<file path="src/rtl/uart_pkg.sv">
// Shared definitions for the UART transmit-side blocks: arbiter state encoding,
// parity-type constants and a grant-index width helper.
package uart_pkg;

  typedef enum logic [2:0] {
    IDLE      = 3'd0,
    LAUNCH    = 3'd1,
    WAIT_BUSY = 3'd2,
    WAIT_DONE = 3'd3,
    GAP       = 3'd4
  } arb_state_e;

  localparam logic PAR_EVEN = 1'b0;
  localparam logic PAR_ODD  = 1'b1;

  // A single requester still needs a one-bit index.
  function automatic int id_width(input int n);
    return (n > 1) ? $clog2(n) : 1;
  endfunction

endpackage

</file>
<file path="src/rtl/uart_rr_picker.sv">
// Combinational round-robin search: returns the first asserted request at or after
// ptr, wrapping modulo NUM_REQ. Shared by TX and future RX schedulers.
module uart_rr_picker #(
  parameter int NUM_REQ = 4,
  parameter int ID_W    = 2
) (
  input  logic [NUM_REQ-1:0] req,
  input  logic [ID_W-1:0]    ptr,
  output logic               valid,
  output logic [ID_W-1:0]    winner
);

  function automatic logic [ID_W-1:0] wrap_index(input logic [ID_W-1:0] base, input int off);
    logic [ID_W:0] sum;
    sum = {1'b0, base} + (ID_W+1)'(off);
    if (sum >= (ID_W+1)'(NUM_REQ)) sum = sum - (ID_W+1)'(NUM_REQ);
    return sum[ID_W-1:0];
  endfunction

  // Scan from the farthest offset down so the request nearest ptr is written last.
  always_comb begin
    valid  = |req;
    winner = '0;
    for (int off = NUM_REQ - 1; off >= 0; off--) begin
      if (req[wrap_index(ptr, off)]) winner = wrap_index(ptr, off);
    end
  end

endmodule

</file>
<file path="src/rtl/uart_tx_arbiter.sv">
// Round-robin arbiter sharing one UART_TX among NUM_REQ clients: latch, launch, track Busy, ack.
// Define UART_TX_ARB_GAP_EN to insert GAP_CYCLES idle cycles between frames.
module uart_tx_arbiter
  import uart_pkg::*;
#(
  parameter int  NUM_REQ      = 4,
  parameter int  DATA_WIDTH   = 8,
  parameter int  BUSY_TIMEOUT = 15,
  parameter int  GAP_CYCLES   = 4,
  localparam int ID_W         = id_width(NUM_REQ)
) (
  input  logic                          CLK,
  input  logic                          RST,
  input  logic [NUM_REQ-1:0]            REQ,
  input  logic [NUM_REQ*DATA_WIDTH-1:0] REQ_DATA,
  input  logic [NUM_REQ-1:0]            REQ_PAR_EN,
  input  logic [NUM_REQ-1:0]            REQ_PAR_TYP,
  input  logic                          TX_BUSY,
  output logic                          TX_DATA_VALID,
  output logic [DATA_WIDTH-1:0]         TX_P_DATA,
  output logic                          TX_PAR_EN,
  output logic                          TX_PAR_TYP,
  output logic [NUM_REQ-1:0]            ACK,
  output logic [ID_W-1:0]               GRANT_ID,
  output logic                          ARB_BUSY,
  output logic                          ERR_TIMEOUT
);

  if (NUM_REQ < 2 || NUM_REQ > 8) begin : g_bad_num_req
    $error("uart_tx_arbiter: NUM_REQ must be 2..8");
  end
  if (BUSY_TIMEOUT < 1 || BUSY_TIMEOUT > 255) begin : g_bad_timeout
    $error("uart_tx_arbiter: BUSY_TIMEOUT must be 1..255");
  end
  if (GAP_CYCLES < 1 || GAP_CYCLES > 255) begin : g_bad_gap
    $error("uart_tx_arbiter: GAP_CYCLES must be 1..255");
  end

  localparam logic [7:0] TIMEOUT_LAST = 8'(BUSY_TIMEOUT - 1);

  arb_state_e            state;
  logic [ID_W-1:0]       ptr;
  logic [7:0]            busy_cnt;
  logic                  pick_valid;
  logic [ID_W-1:0]       pick_id;
  logic [ID_W-1:0]       next_ptr;
  logic [DATA_WIDTH-1:0] slot_data [NUM_REQ];

`ifdef UART_TX_ARB_GAP_EN
  localparam logic [7:0] GAP_LAST = 8'(GAP_CYCLES - 1);
  logic [7:0] gap_cnt;
`endif

  for (genvar i = 0; i < NUM_REQ; i++) begin : g_slot
    assign slot_data[i] = REQ_DATA[i*DATA_WIDTH +: DATA_WIDTH];
  end

  uart_rr_picker #(
    .NUM_REQ (NUM_REQ),
    .ID_W    (ID_W)
  ) u_picker (
    .req    (REQ),
    .ptr    (ptr),
    .valid  (pick_valid),
    .winner (pick_id)
  );

  assign next_ptr = (int'(GRANT_ID) == NUM_REQ - 1) ? '0 : GRANT_ID + 1'b1;

  // Strobes default low each cycle so VALID, ACK and ERR are single-cycle pulses.
  always_ff @(posedge CLK or posedge RST) begin
    if (RST) begin
      state         <= IDLE;
      ptr           <= '0;
      busy_cnt      <= '0;
`ifdef UART_TX_ARB_GAP_EN
      gap_cnt       <= '0;
`endif
      TX_DATA_VALID <= 1'b0;
      TX_P_DATA     <= '0;
      TX_PAR_EN     <= 1'b0;
      TX_PAR_TYP    <= PAR_EVEN;
      ACK           <= '0;
      GRANT_ID      <= '0;
      ARB_BUSY      <= 1'b0;
      ERR_TIMEOUT   <= 1'b0;
    end else begin
      TX_DATA_VALID <= 1'b0;
      ACK           <= '0;
      ERR_TIMEOUT   <= 1'b0;
      case (state)
        IDLE: begin
          if (pick_valid && !TX_BUSY) begin
            TX_P_DATA     <= slot_data[pick_id];
            TX_PAR_EN     <= REQ_PAR_EN[pick_id];
            TX_PAR_TYP    <= REQ_PAR_TYP[pick_id];
            GRANT_ID      <= pick_id;
            TX_DATA_VALID <= 1'b1;
            ACK           <= NUM_REQ'(1) << pick_id;
            ARB_BUSY      <= 1'b1;
            state         <= LAUNCH;
          end
        end
        LAUNCH: begin
          ptr      <= next_ptr;
          busy_cnt <= '0;
          state    <= WAIT_BUSY;
        end
        // Busy is checked before the timeout so a coincident rise still completes the frame.
        WAIT_BUSY: begin
          if (TX_BUSY) begin
            state <= WAIT_DONE;
          end else if (busy_cnt == TIMEOUT_LAST) begin
            ERR_TIMEOUT <= 1'b1;
            ARB_BUSY    <= 1'b0;
            state       <= IDLE;
          end else begin
            busy_cnt <= busy_cnt + 8'd1;
          end
        end
        WAIT_DONE: begin
          if (!TX_BUSY) begin
`ifdef UART_TX_ARB_GAP_EN
            gap_cnt <= '0;
            state   <= GAP;
`else
            ARB_BUSY <= 1'b0;
            state    <= IDLE;
`endif
          end
        end
`ifdef UART_TX_ARB_GAP_EN
        GAP: begin
          if (gap_cnt == GAP_LAST) begin
            ARB_BUSY <= 1'b0;
            state    <= IDLE;
          end else begin
            gap_cnt <= gap_cnt + 8'd1;
          end
        end
`endif
        default: begin
          ARB_BUSY <= 1'b0;
          state    <= IDLE;
        end
      endcase
    end
  end

endmodule

</file>
<file path="config.mk">
export PLATFORM = ihp-sg13g2
export DESIGN_NAME = uart_tx_arbiter
export DESIGN_NICKNAME = d
export VERILOG_FILES = /design/src/rtl/uart_pkg.sv /design/src/rtl/uart_rr_picker.sv /design/src/rtl/uart_tx_arbiter.sv
export SDC_FILE = /design/constraint.sdc
export NUM_CORES = 1
export LEC_CHECK = 0
export ABC_AREA = 1
export BUFFER_PORTS_ARGS = -buffer_cell sg13g2_buf_2
export CAP_MARGIN = 30
export CORE_ASPECT_RATIO = 1.5
export CORE_UTILIZATION = 50
export DETAILED_ROUTE_END_ITERATION = 16
export PLACE_DENSITY = 0.83
export SYNTH_ARGS = -nofsm -noshare
export SYNTH_HDL_FRONTEND = slang
export SYNTH_SLANG_ARGS = --single-unit
export TNS_END_PERCENT = 30
</file>
<file path="constraint.sdc">
create_clock -name CLK -period 1.4 [get_ports CLK]
set_input_delay 0.07 -clock CLK [delete_from_list [all_inputs] [get_ports CLK]]
set_output_delay 0.07 -clock CLK [all_outputs]
set_load 0.005 [all_outputs]
</file>
# After elaboration in Yosys (flattened, before gate mapping)
# Index checks and enable logic that the tools add are counted.
dict set report totals {
  in_bits 47
  word_cells 97
  ff_bits 32
  out_inout_bits 19
}
dict set report op_classes {
  n_eq_ne 11
  n_reduce_logical 9
  n_addsub 9
  n_bitwise 2
  n_lt_le_gt_ge 10
  muxes 44
  n_shift 1
}
# operator n
set op_table {}
lappend op_table {{2-to-1 mux 8 bit} 4}
lappend op_table {{2-to-1 mux 2 bit} 9}
lappend op_table {{binary-select mux 8 bit (select 2 bit)} 1}
lappend op_table {{one-hot mux 8 bit (2 select lines)} 1}
lappend op_table {{< comparator 2 x 3 -> 1 bit (second input constant)} 5}
lappend op_table {{2-to-1 mux 1 bit} 15}
lappend op_table {{binary-select mux 1 bit (select 2 bit)} 6}
lappend op_table {{>= comparator 3 bit (second input constant)} 4}
lappend op_table {{2-to-1 mux 3 bit} 4}
lappend op_table {{one-hot mux 3 bit (4 select lines)} 1}
lappend op_table {{inequality test 2 bit (second input constant)} 5}
lappend op_table {{adder 8 x 1 -> 8 bit (second input constant)} 1}
lappend op_table {{equality test 8 x 4 -> 1 bit (second input constant)} 1}
lappend op_table {{2-to-1 mux 4 bit} 2}
lappend op_table {{subtractor 2 x 1 -> 2 bit (second input constant)} 4}
lappend op_table {{adder 2 x 2 -> 3 bit (second input constant)} 2}
lappend op_table {{equality test 3 x 2 -> 1 bit (second input constant)} 2}
lappend op_table {{AND reduction 3 bit} 2}
lappend op_table {{AND reduction 5 bit} 1}
lappend op_table {{one-hot mux 1 bit (4 select lines)} 1}
lappend op_table {{OR reduction 4 bit} 1}
lappend op_table {{<< shifter 1 x 2 -> 4 bit (first input constant)} 1}
lappend op_table {{adder 2 x 1 -> 3 bit (second input constant)} 1}
lappend op_table {{equality test 3 x 1 -> 1 bit (second input constant)} 1}
lappend op_table {{other kinds (11)} 11}

# Longest topological paths before layout
# Gate-level depths: netlist of run 1.
dict set report logic_depth {
  depth_word 13
  ltp_mapped 16
  mapped_depth_nobuf 14
}

# Modules after synthesis
# Synthesis of run 1 repeated with hierarchy kept, for this count alone.
dict set report unflattened {
  cells_unflattened 232
  area_unflattened_um2 3398.3
}
# mod area_each_um2 instances cells_each seq_area_each_um2
set modules_own_cells {}
lappend modules_own_cells {uart_tx_arbiter 2961.1 1 188 1518.7}
lappend modules_own_cells {uart_rr_picker 437.3 1 44 0.0}

# Worst setup path before layout of run 1
# OpenSTA, ideal clock, no wires.
dict set report synth_path {
  path_kind {reg2reg}
  start {register ptr[0]}
  end {register TX_PAR_EN}
  setup_slack_ns 0.146
  period_less_slack_ns 1.254
  stages_incl_launch_ff 15
  n_path_buf 2
  setup_ns 0.118
  required_ns 1.282
  t_arrival_ns 1.137
  path_cell_list {dfrbpq_1 buf_8 xnor2_1 inv_2 nor2_2 nand2_2 nand2_2 nand2_2 nand2_2 nand2_2 buf_4 nor2_2 a21oi_1 nor2b_1 nor2b_2}
}
dict set report synth_between {
  elab_chain_cells 11
  elab_cells_between_ends 29
  classes_between {add/sub (7); order compare (4); mux (18)}
}
# item line_no
set synth_lines {}
lappend synth_lines {{from (decl)} uart_tx_arbiter.sv:42} ;# logic [ID_W-1:0] ptr;
lappend synth_lines {{from (signal assigned)} uart_tx_arbiter.sv:105} ;# ptr <= next_ptr;
lappend synth_lines {{adder 2 x 2 -> 3 bit} uart_rr_picker.sv:15} ;# sum = {1'b0, base} + (ID_W+1)'(off);
lappend synth_lines {{>= comparator 3 bit or subtractor 2 x 1 -> 2 bit (tied branches)} uart_rr_picker.sv:16} ;# if (sum >= (ID_W+1)'(NUM_REQ)) sum = sum - (ID_W+1)'(NUM_REQ);
lappend synth_lines {{2-to-1 mux 2 bit} uart_rr_picker.sv:16}
lappend synth_lines {{binary-select mux 1 bit (select 2 bit)} uart_rr_picker.sv:25} ;# if (req[wrap_index(ptr, off)]) winner = wrap_index(ptr, off);
lappend synth_lines {{2-to-1 mux 1 bit (not written as such)} uart_rr_picker.sv:25}
lappend synth_lines {{2-to-1 mux 2 bit (3 in a row)} uart_rr_picker.sv:25}
lappend synth_lines {{2-to-1 mux 2 bit *} uart_rr_picker.sv:25}
lappend synth_lines {{binary-select mux 1 bit (select 2 bit) *} uart_tx_arbiter.sv:95} ;# TX_PAR_EN <= REQ_PAR_EN[pick_id];
lappend synth_lines {{2-to-1 mux 1 bit (not written as such) *} uart_tx_arbiter.sv:95}
lappend synth_lines {{to (signal assigned)} uart_tx_arbiter.sv:95}
lappend synth_lines {{to (decl)} uart_tx_arbiter.sv:21} ;# output logic TX_PAR_EN,
# Every way passes the cells marked *; elsewhere a longest branch is shown, timed or not. The select of a mux whose other input is x is not followed.
# A chain may end at the register's enable or synchronous reset.

# Worst setup path after layout of run 1
dict set report layout_path {
  start {register ptr[0]}
  end {register TX_P_DATA[3]}
}
dict set report layout_between {
  elab_chain_cells 13
  elab_cells_between_ends 31
  classes_between {add/sub (7); order compare (4); mux (19); bitwise (1)}
}
# item line_no
set layout_lines {}
lappend layout_lines {{adder 2 x 2 -> 3 bit} uart_rr_picker.sv:15}
lappend layout_lines {{>= comparator 3 bit or subtractor 2 x 1 -> 2 bit (tied branches)} uart_rr_picker.sv:16}
lappend layout_lines {{2-to-1 mux 2 bit} uart_rr_picker.sv:16}
lappend layout_lines {{binary-select mux 1 bit (select 2 bit)} uart_rr_picker.sv:25}
lappend layout_lines {{2-to-1 mux 1 bit (not written as such)} uart_rr_picker.sv:25}
lappend layout_lines {{2-to-1 mux 2 bit (3 in a row)} uart_rr_picker.sv:25}
lappend layout_lines {{2-to-1 mux 2 bit *} uart_rr_picker.sv:25}
lappend layout_lines {{NOT 2 -> 3 bit (not written as such) *} uart_tx_arbiter.sv:94} ;# TX_P_DATA <= slot_data[pick_id];
lappend layout_lines {{binary-select mux 8 bit (select 2 bit) *} uart_tx_arbiter.sv:94}
lappend layout_lines {{2-to-1 mux 8 bit (not written as such) * (2 in a row)} uart_tx_arbiter.sv:94}
lappend layout_lines {{to (signal assigned)} uart_tx_arbiter.sv:94}
lappend layout_lines {{to (decl)} uart_tx_arbiter.sv:20} ;# output logic [DATA_WIDTH-1:0] TX_P_DATA,
# Marked as above.

==> results of run 1 <==
==> cell type report <==
cell class	count	area (µm²)
fillers	359	2107
multi-input cells	193	1791
flip-flops and latches	31	1520
repair buffers	102	938.0
inverters	28	159.7
clock buffers	9	130.6
clock inverters	1	5.443
==> what timing repair did <==
item                                    in CTS  in global routing
resized for setup                            7                 16
pin swaps                                    4                  8
endpoints found under the setup margin      10                 10
setup buffers                                3                  3
==> power by group through the flow <==
stage                     Sequential [mW]  Combinational [mW]  Clock [mW]
after floorplan                      1.77                1.55           0
after global routing                 1.82                2.98       0.500
after CTS                            1.79                2.48       0.451
final                                1.79                2.69       0.439
after global placement               1.79                2.33           0
after detailed placement             1.80                2.39           0
==> cells by family (layout without fill, tap and decap cells) <==
logic type,after synthesis,in the layout,synth area share
simple gates,164,164,0.4121
buf+inv,35,140,0.06972
flops,31,31,0.4355
compound gates,26,26,0.07024
xor+xnor,3,3,0.01249
==> worst reg2reg max path, stage by stage, from the launching register on <==
cell and delay, ns:
dfrbpq_2 0.19, buf_8 0.08, inv_4 0.04, nand2_1 0.07
nand3_1 0.06, nand2_2 0.08, nand2_2 0.06, nand3_1 0.12
nand2_2 0.06, nand2_2 0.11, nor2_2 0.12, buf_2 0.12
nand2_2 0.04, nand3_1 0.04, nor2b_1 0.05, nor2b_1 0.07
==> metrics by stage <==
stage | utilization | power [mW]
2_1_floorplan | - | 3.324
3_3_place_gp | 0.6424 | 4.125
3_5_place_dp | 0.6424 | 4.184
4_1_cts | 0.6699 | 4.721
5_1_grt | 0.6833 | 5.292
6_report | 0.6833 | 4.920
==> per-layer routing <==
| metal | track usage | vias up |
|---|---|---|
| Metal1 | - | 1072 |
| Metal2 | 0.2179 | 879 |
| Metal3 | 0.1188 | 51 |
| Metal4 | 0.001012 | 0 |
| Metal5 | 0 | - |
==> registers in the layout (all words and copies together) (netlist names), 2 cells and up <==
name / flops
ACK: 4
GRANT_ID: 2
TX_P_DATA: 8
busy_cnt: 8
ptr: 2
state: 2
==> placed cells by master, fill, tap and decap left out, types with 2 or more instances in the layout <==
cell type / instances
buf_2: 69
nand3_1: 40
dfrbpq_1: 30
nor2b_1: 28
buf_1: 28
inv_1: 27
nand2_1: 26
nand2_2: 19
nor2_1: 19
nand2b_1: 12
a21oi_1: 12
o21ai_1: 10
buf_4: 10
nor2_2: 8
buf_8: 4
xnor2_1: 3
a21oi_2: 3
nor3_1: 3
nor2b_2: 3
nor4_1: 2
nand3b_1: 2
==> worst paths after layout <==
path	from	endpoint	slack, ns	cells after the start
max in group asynchronous	RST	GRANT_ID[1]	0.91	3
min in group asynchronous	RST	busy_cnt[7]	0.17	2
worst min-delay path	TX_BUSY	ERR_TIMEOUT	0.03	2
worst max register to register	ptr[0]	TX_P_DATA[3]	-0.05	15
worst min register to register	busy_cnt[3]	busy_cnt[3]	0.32	2
worst max-delay path	ptr[0]	TX_P_DATA[3]	-0.05	15
==> run metrics, run 1 <==
status finished with violations; violated checks setup timing; switching power share of the total 0.3632; gr usage total 0.08137; DR iter-0 viols 122; slowest stage delay, CP 0.19 ns; final hold slack 0.02812 ns; period utilization 1.036; Ys Warns 1; WL/cell 21.60 µm; routed wl Metal3 3287 µm; cts hold-fix bufs 0; First-pass DRT Iterations 4; RSZ-0062 raised after global routing yes; via count 2002; # port buffers 65; Netlist cell types 26; max-fanout violation count 0; ANT cells 0; CTS Buf Count 9; clock latency on the worst-skew pair 0.22 ns; main flop type after synthesis dfrbpq_1; dpl cell area 4273 µm²; clk_skew 0.005291 ns; Placer Congestion 0.5672; fin cells 364; setup TNS -0.1018 ns; Final #Nets 412; Peak VDD IR 14310 µV; Setup CP Type reg2reg; Area Growth Syn to Fin 30.33%; die area 14170 µm²; Via density 5.500; CP dominant cell by count nand2_2; CP Data Arrival Time 1.54 ns; Least-Margin Pin Slew 0.2727 ns; remaining global-route overflow 0; # DRC 0; Slowest-stage cell, CP dfrbpq_2; first-pass GRT wire length 12660 µm; f_max 689.8 MHz; CP Cell Sequence buf_8, inv_4, nand2_1, nand3_1, nand2_2, nand2_2, nand3_1, nand2_2, nand2_2, nor2_2, buf_2, nand2_2, nand3_1, nor2b_1, nor2b_1; Setup crit start kind register; synth top area cells dfrbpq_1, nand3_1, nand2_1, nor2b_1, nor2_1; DRT Wirelength 7864 µm; Slew headroom 0.8912; pin count of the biggest net entering global routing 9; Initial Util 0.5243; Mapped Cells 259; WP data required 1.49 ns; sequential power share 0.363; register bit total from synthesis 31; pwr/cell area 1082 nW/µm²; power share of the clock group 0.089; Leak 156.7 nW; routed length on Metal4 221 µm; CP bufs+invs 3; area fraction of the dominant cell type after synthesis 0.4355; # setup viols final 5; Critical Path Sink Type register; Tapcells 0; antenna viol nets, final 0; MaxCap Viol Count 0; syn_area_per_cell 13.46 µm²; Placed Cells 348; clock root buffer buf_4; Fin. Hold Viols 0; most common cell in the netlist nand3_1; Gate power share 0.548; delay-heaviest family, CP simple AND/OR/NAND/NOR gates; H-tree Lvls 3; number of placement rows 26; clock-pin slew on the worst setup and hold paths 0.04 ns; setup ws final -0.04975 ns; Hold Path Class in2reg; Ports 66; dpl ws -0.03408 ns; Int Pwr 3.133 mW; initial antenna violation count 0; core area 6652 µm²; synthesized area 3487 µm²; Final Instance Area 4545 µm²; Post-synth top cells nand3_1, nand2_1, dfrbpq_1; CTS tree done; Max Slew Vio Count 0; maximum fanout along the worst path 8; Clock Sinks 31; max layer used Metal4; post-layout minimum cycle time 1.450 ns; DRT Metal2 WL 4356 µm; Die W 103.2 µm; DP HPWL 6315 µm; Switch Pwr 1.787 mW; Seq/Total Area, Yosys 0.4355; vertical die dimension 137.3 µm; Syn Nets 306; vias in the first global route 2026; area leader, netlist dfrbpq_1; clock buffer depth 2; share of cells above drive strength 1 0.3297
Power figures use the tool's default switching activity.
==> inputs of run 2 (changes only) <==
==> constraint.sdc (replaced) <==
create_clock -name CLK -period 1.6 [get_ports CLK]
set_input_delay 0.08 -clock CLK [delete_from_list [all_inputs] [get_ports CLK]]
set_output_delay 0.08 -clock CLK [all_outputs]
set_load 0.005 [all_outputs]
==> run 2 against run 1 <==
Cell area is 4.0% lower. Critical path type unchanged. Largest cell class unchanged. Sequential share of layout area is 1.4 points higher. Worst hold slack better by 0.011 ns. Final cell count is 3.8% lower. The flow now finishes without violations. Via count is 6.3% lower. Clock skew is 0.00071 ns higher. Maximum frequency is 0.82% lower.
==> run metrics, run 2 (synthesis results as in run 1) <==
status finished, final reports clean; Slew headroom 0.9093 (+0.01805); power share of the clock group 0.095 (+0.006); Hold Path Class in2reg; slowest stage delay, CP 0.21 ns (+0.02 ns); initial antenna violation count 0 (unchanged); remaining global-route overflow 0 (unchanged); gr usage total 0.07779 (-0.003576); CP dominant cell by count nand2_2; Ports 66 (unchanged); Pwr Total 3.993 mW (-19%); largest registers TX_P_DATA (8), busy_cnt (8), ACK (4); number of placement rows 26 (unchanged); Critical Path Sink Type register; clock-pin slew on the worst setup and hold paths 0.04 ns (about the same); Die W 103.2 µm (unchanged); CP Data Arrival Time 1.57 ns (+0.03 ns); Tapcells 0 (unchanged); CP Cell Sequence buf_8, xnor2_1, inv_2, nor2_2, nand2_2, nand2_2, nand2_2, nand2_2, nand2_2, buf_1, nand3_1, nand3_1, nor2b_1, nor2b_2; DR iter-0 viols 90 (-26%); first-pass GRT wire length 12080 µm (-4.6%); Initial Util 0.5243 (unchanged); most frequent cells in the layout buf_2, nand3_1, nand2_1, dfrbpq_1, nor2b_1; Clock Sinks 31 (unchanged); vertical die dimension 137.3 µm (unchanged); Final #Nets 398 (-3.4%); delay-heaviest family, CP simple AND/OR/NAND/NOR gates; CTS Buf Count 9 (unchanged); period utilization 0.9136 (-0.1220); switching power share of the total 0.3630 (about the same); die area 14170 µm² (unchanged); Slowest-stage cell, CP dfrbpq_2; # DRC 0 (unchanged); core area 6652 µm² (unchanged); Int Pwr 2.544 mW (-19%); Final Instance Area 4364 µm² (-4.0%); share of cells above drive strength 1 0.3000 (-0.02967); MaxCap Viol Count 0 (unchanged); # setup viols final 0 (-5); dpl cell area 4189 µm² (-2.0%); dpl ws 0.09763 ns (+0.1317 ns); Setup CP Type reg2reg; Reg2Reg Setup Slack 0.14 ns (+0.19 ns); antenna viol nets, final 0 (unchanged); Storage cell area 1520 µm² (unchanged); f_max 684.1 MHz (-0.82%); most common cell after layout, fill and taps aside buf_2; Setup crit start kind register; post-layout minimum cycle time 1.462 ns (+0.01196 ns); via count 1876 (-6.3%); Area Growth Syn to Fin 25.13%; pwr/cell area 915.2 nW/µm² (-15%); setup TNS 0 ns (+0.1018 ns); clock latency on the worst-skew pair 0.22 ns (about the same); # port buffers 65 (unchanged); ANT cells 0 (unchanged); FILL cells 388 (+8.1%); Max Slew Vio Count 0 (unchanged); H-tree Lvls 3 (unchanged); Fin. Hold Viols 0 (unchanged); area of the multi-input gates 1745 µm² (-2.5%); DRT Wirelength 7610 µm (-3.2%); vias in the first global route 1901 (-6.2%); Gate power share 0.512 (-0.036); maximum fanout along the worst path 8 (unchanged); Switch Pwr 1.450 mW (-19%); setup ws final 0.1383 ns (+0.1880 ns); max-fanout violation count 0 (unchanged); Peak VDD IR 8030 µV (-44%); pin count of the biggest net entering global routing 9 (unchanged); Least-Margin Pin Slew 0.2275 ns (-0.04527 ns); DP HPWL 6327 µm (+0.19%); WP data required 1.71 ns (+0.22 ns); clk_skew 0.006002 ns (+0.0007117 ns); cts hold-fix bufs 0 (unchanged); Leak 160.4 nW (+2.4%); sequential power share 0.393 (+0.030); WL/cell 21.74 µm (+0.64%); CTS tree done; First-pass DRT Iterations 4 (unchanged); clock root buffer buf_4; Via density 5.360 (-2.5%); clock buffer depth 2 (unchanged); CP bufs+invs 3 (unchanged); Placer Congestion 0.5680 (+0.14%)
## run 2: changes by cell type in the layout (fill, tap and decap cells not counted)
| cell | change |
|---|---|
| nand2_1 | +11 |
| buf_1 | -11 |
| buf_2 | -1 |
| a21oi_1 | +1 |
| buf_8 | -2 |
| a21oi_2 | -1 |
| nand2_2 | -11 |
## run 2: through the flow
| stage | instances | hold slack, ns | util |
|---|---|---|---|
| 3_5_place_dp | 338 | 0.2582 | 0.6298 |
| 3_3_place_gp | 338 | 0.2530 | 0.6298 |
| 4_1_cts | 348 | 0.02845 | 0.6503 |
| 2_1_floorplan | 259 | 0.1387 | - |
| 6_report | 350 | 0.03915 | 0.6560 |
| 5_1_grt | 350 | 0.02595 | 0.6560 |
## run 2: what timing repair did
action                                  in CTS  in global routing
endpoints found under the setup margin       0                  7
resized for setup                            0                  7
hold endpoints to repair                     0                  0
setup buffers                                0                  2
## run 2: power groups by stage
stage	Sequential [mW]	Clock (mW)	Combinational [mW]
2_1_floorplan	1.55	0	1.36
3_3_place_gp	1.57	0	1.92
3_5_place_dp	1.58	0	1.97
4_1_cts	1.57	0.388	1.97
5_1_grt	1.60	0.427	2.28
6_report	1.57	0.380	2.04
## run 2: final cells by class
type	count	share of cell area
multi-input combinational	193	0.4000
sequential	31	0.3484
timing repair buffer	88	0.1838
inverter	28	0.03659
clock buffer	9	0.02994
clock inverter	1	0.001247
## run 2: final timing paths
check,depth (start not counted),startpoint,endpoint
hold reg to reg,2,busy_cnt[3],busy_cnt[3]
min in group asynchronous,2,RST,busy_cnt[5]
setup reg to reg,14,ptr[0],TX_P_DATA[7]
max in group asynchronous,3,RST,busy_cnt[6]
hold / removal,2,TX_BUSY,ERR_TIMEOUT
setup / recovery,14,ptr[0],TX_P_DATA[7]
## run 2: layer usage
layer	part of all wire	global-route usage	routed length, µm	vias up
Metal1	-	-	-	1042
Metal2	0.58	0.2183	4430	793
Metal3	0.39	0.1068	2994	41
Metal4	0.024	0	186	0
Metal5	0	0	0	-
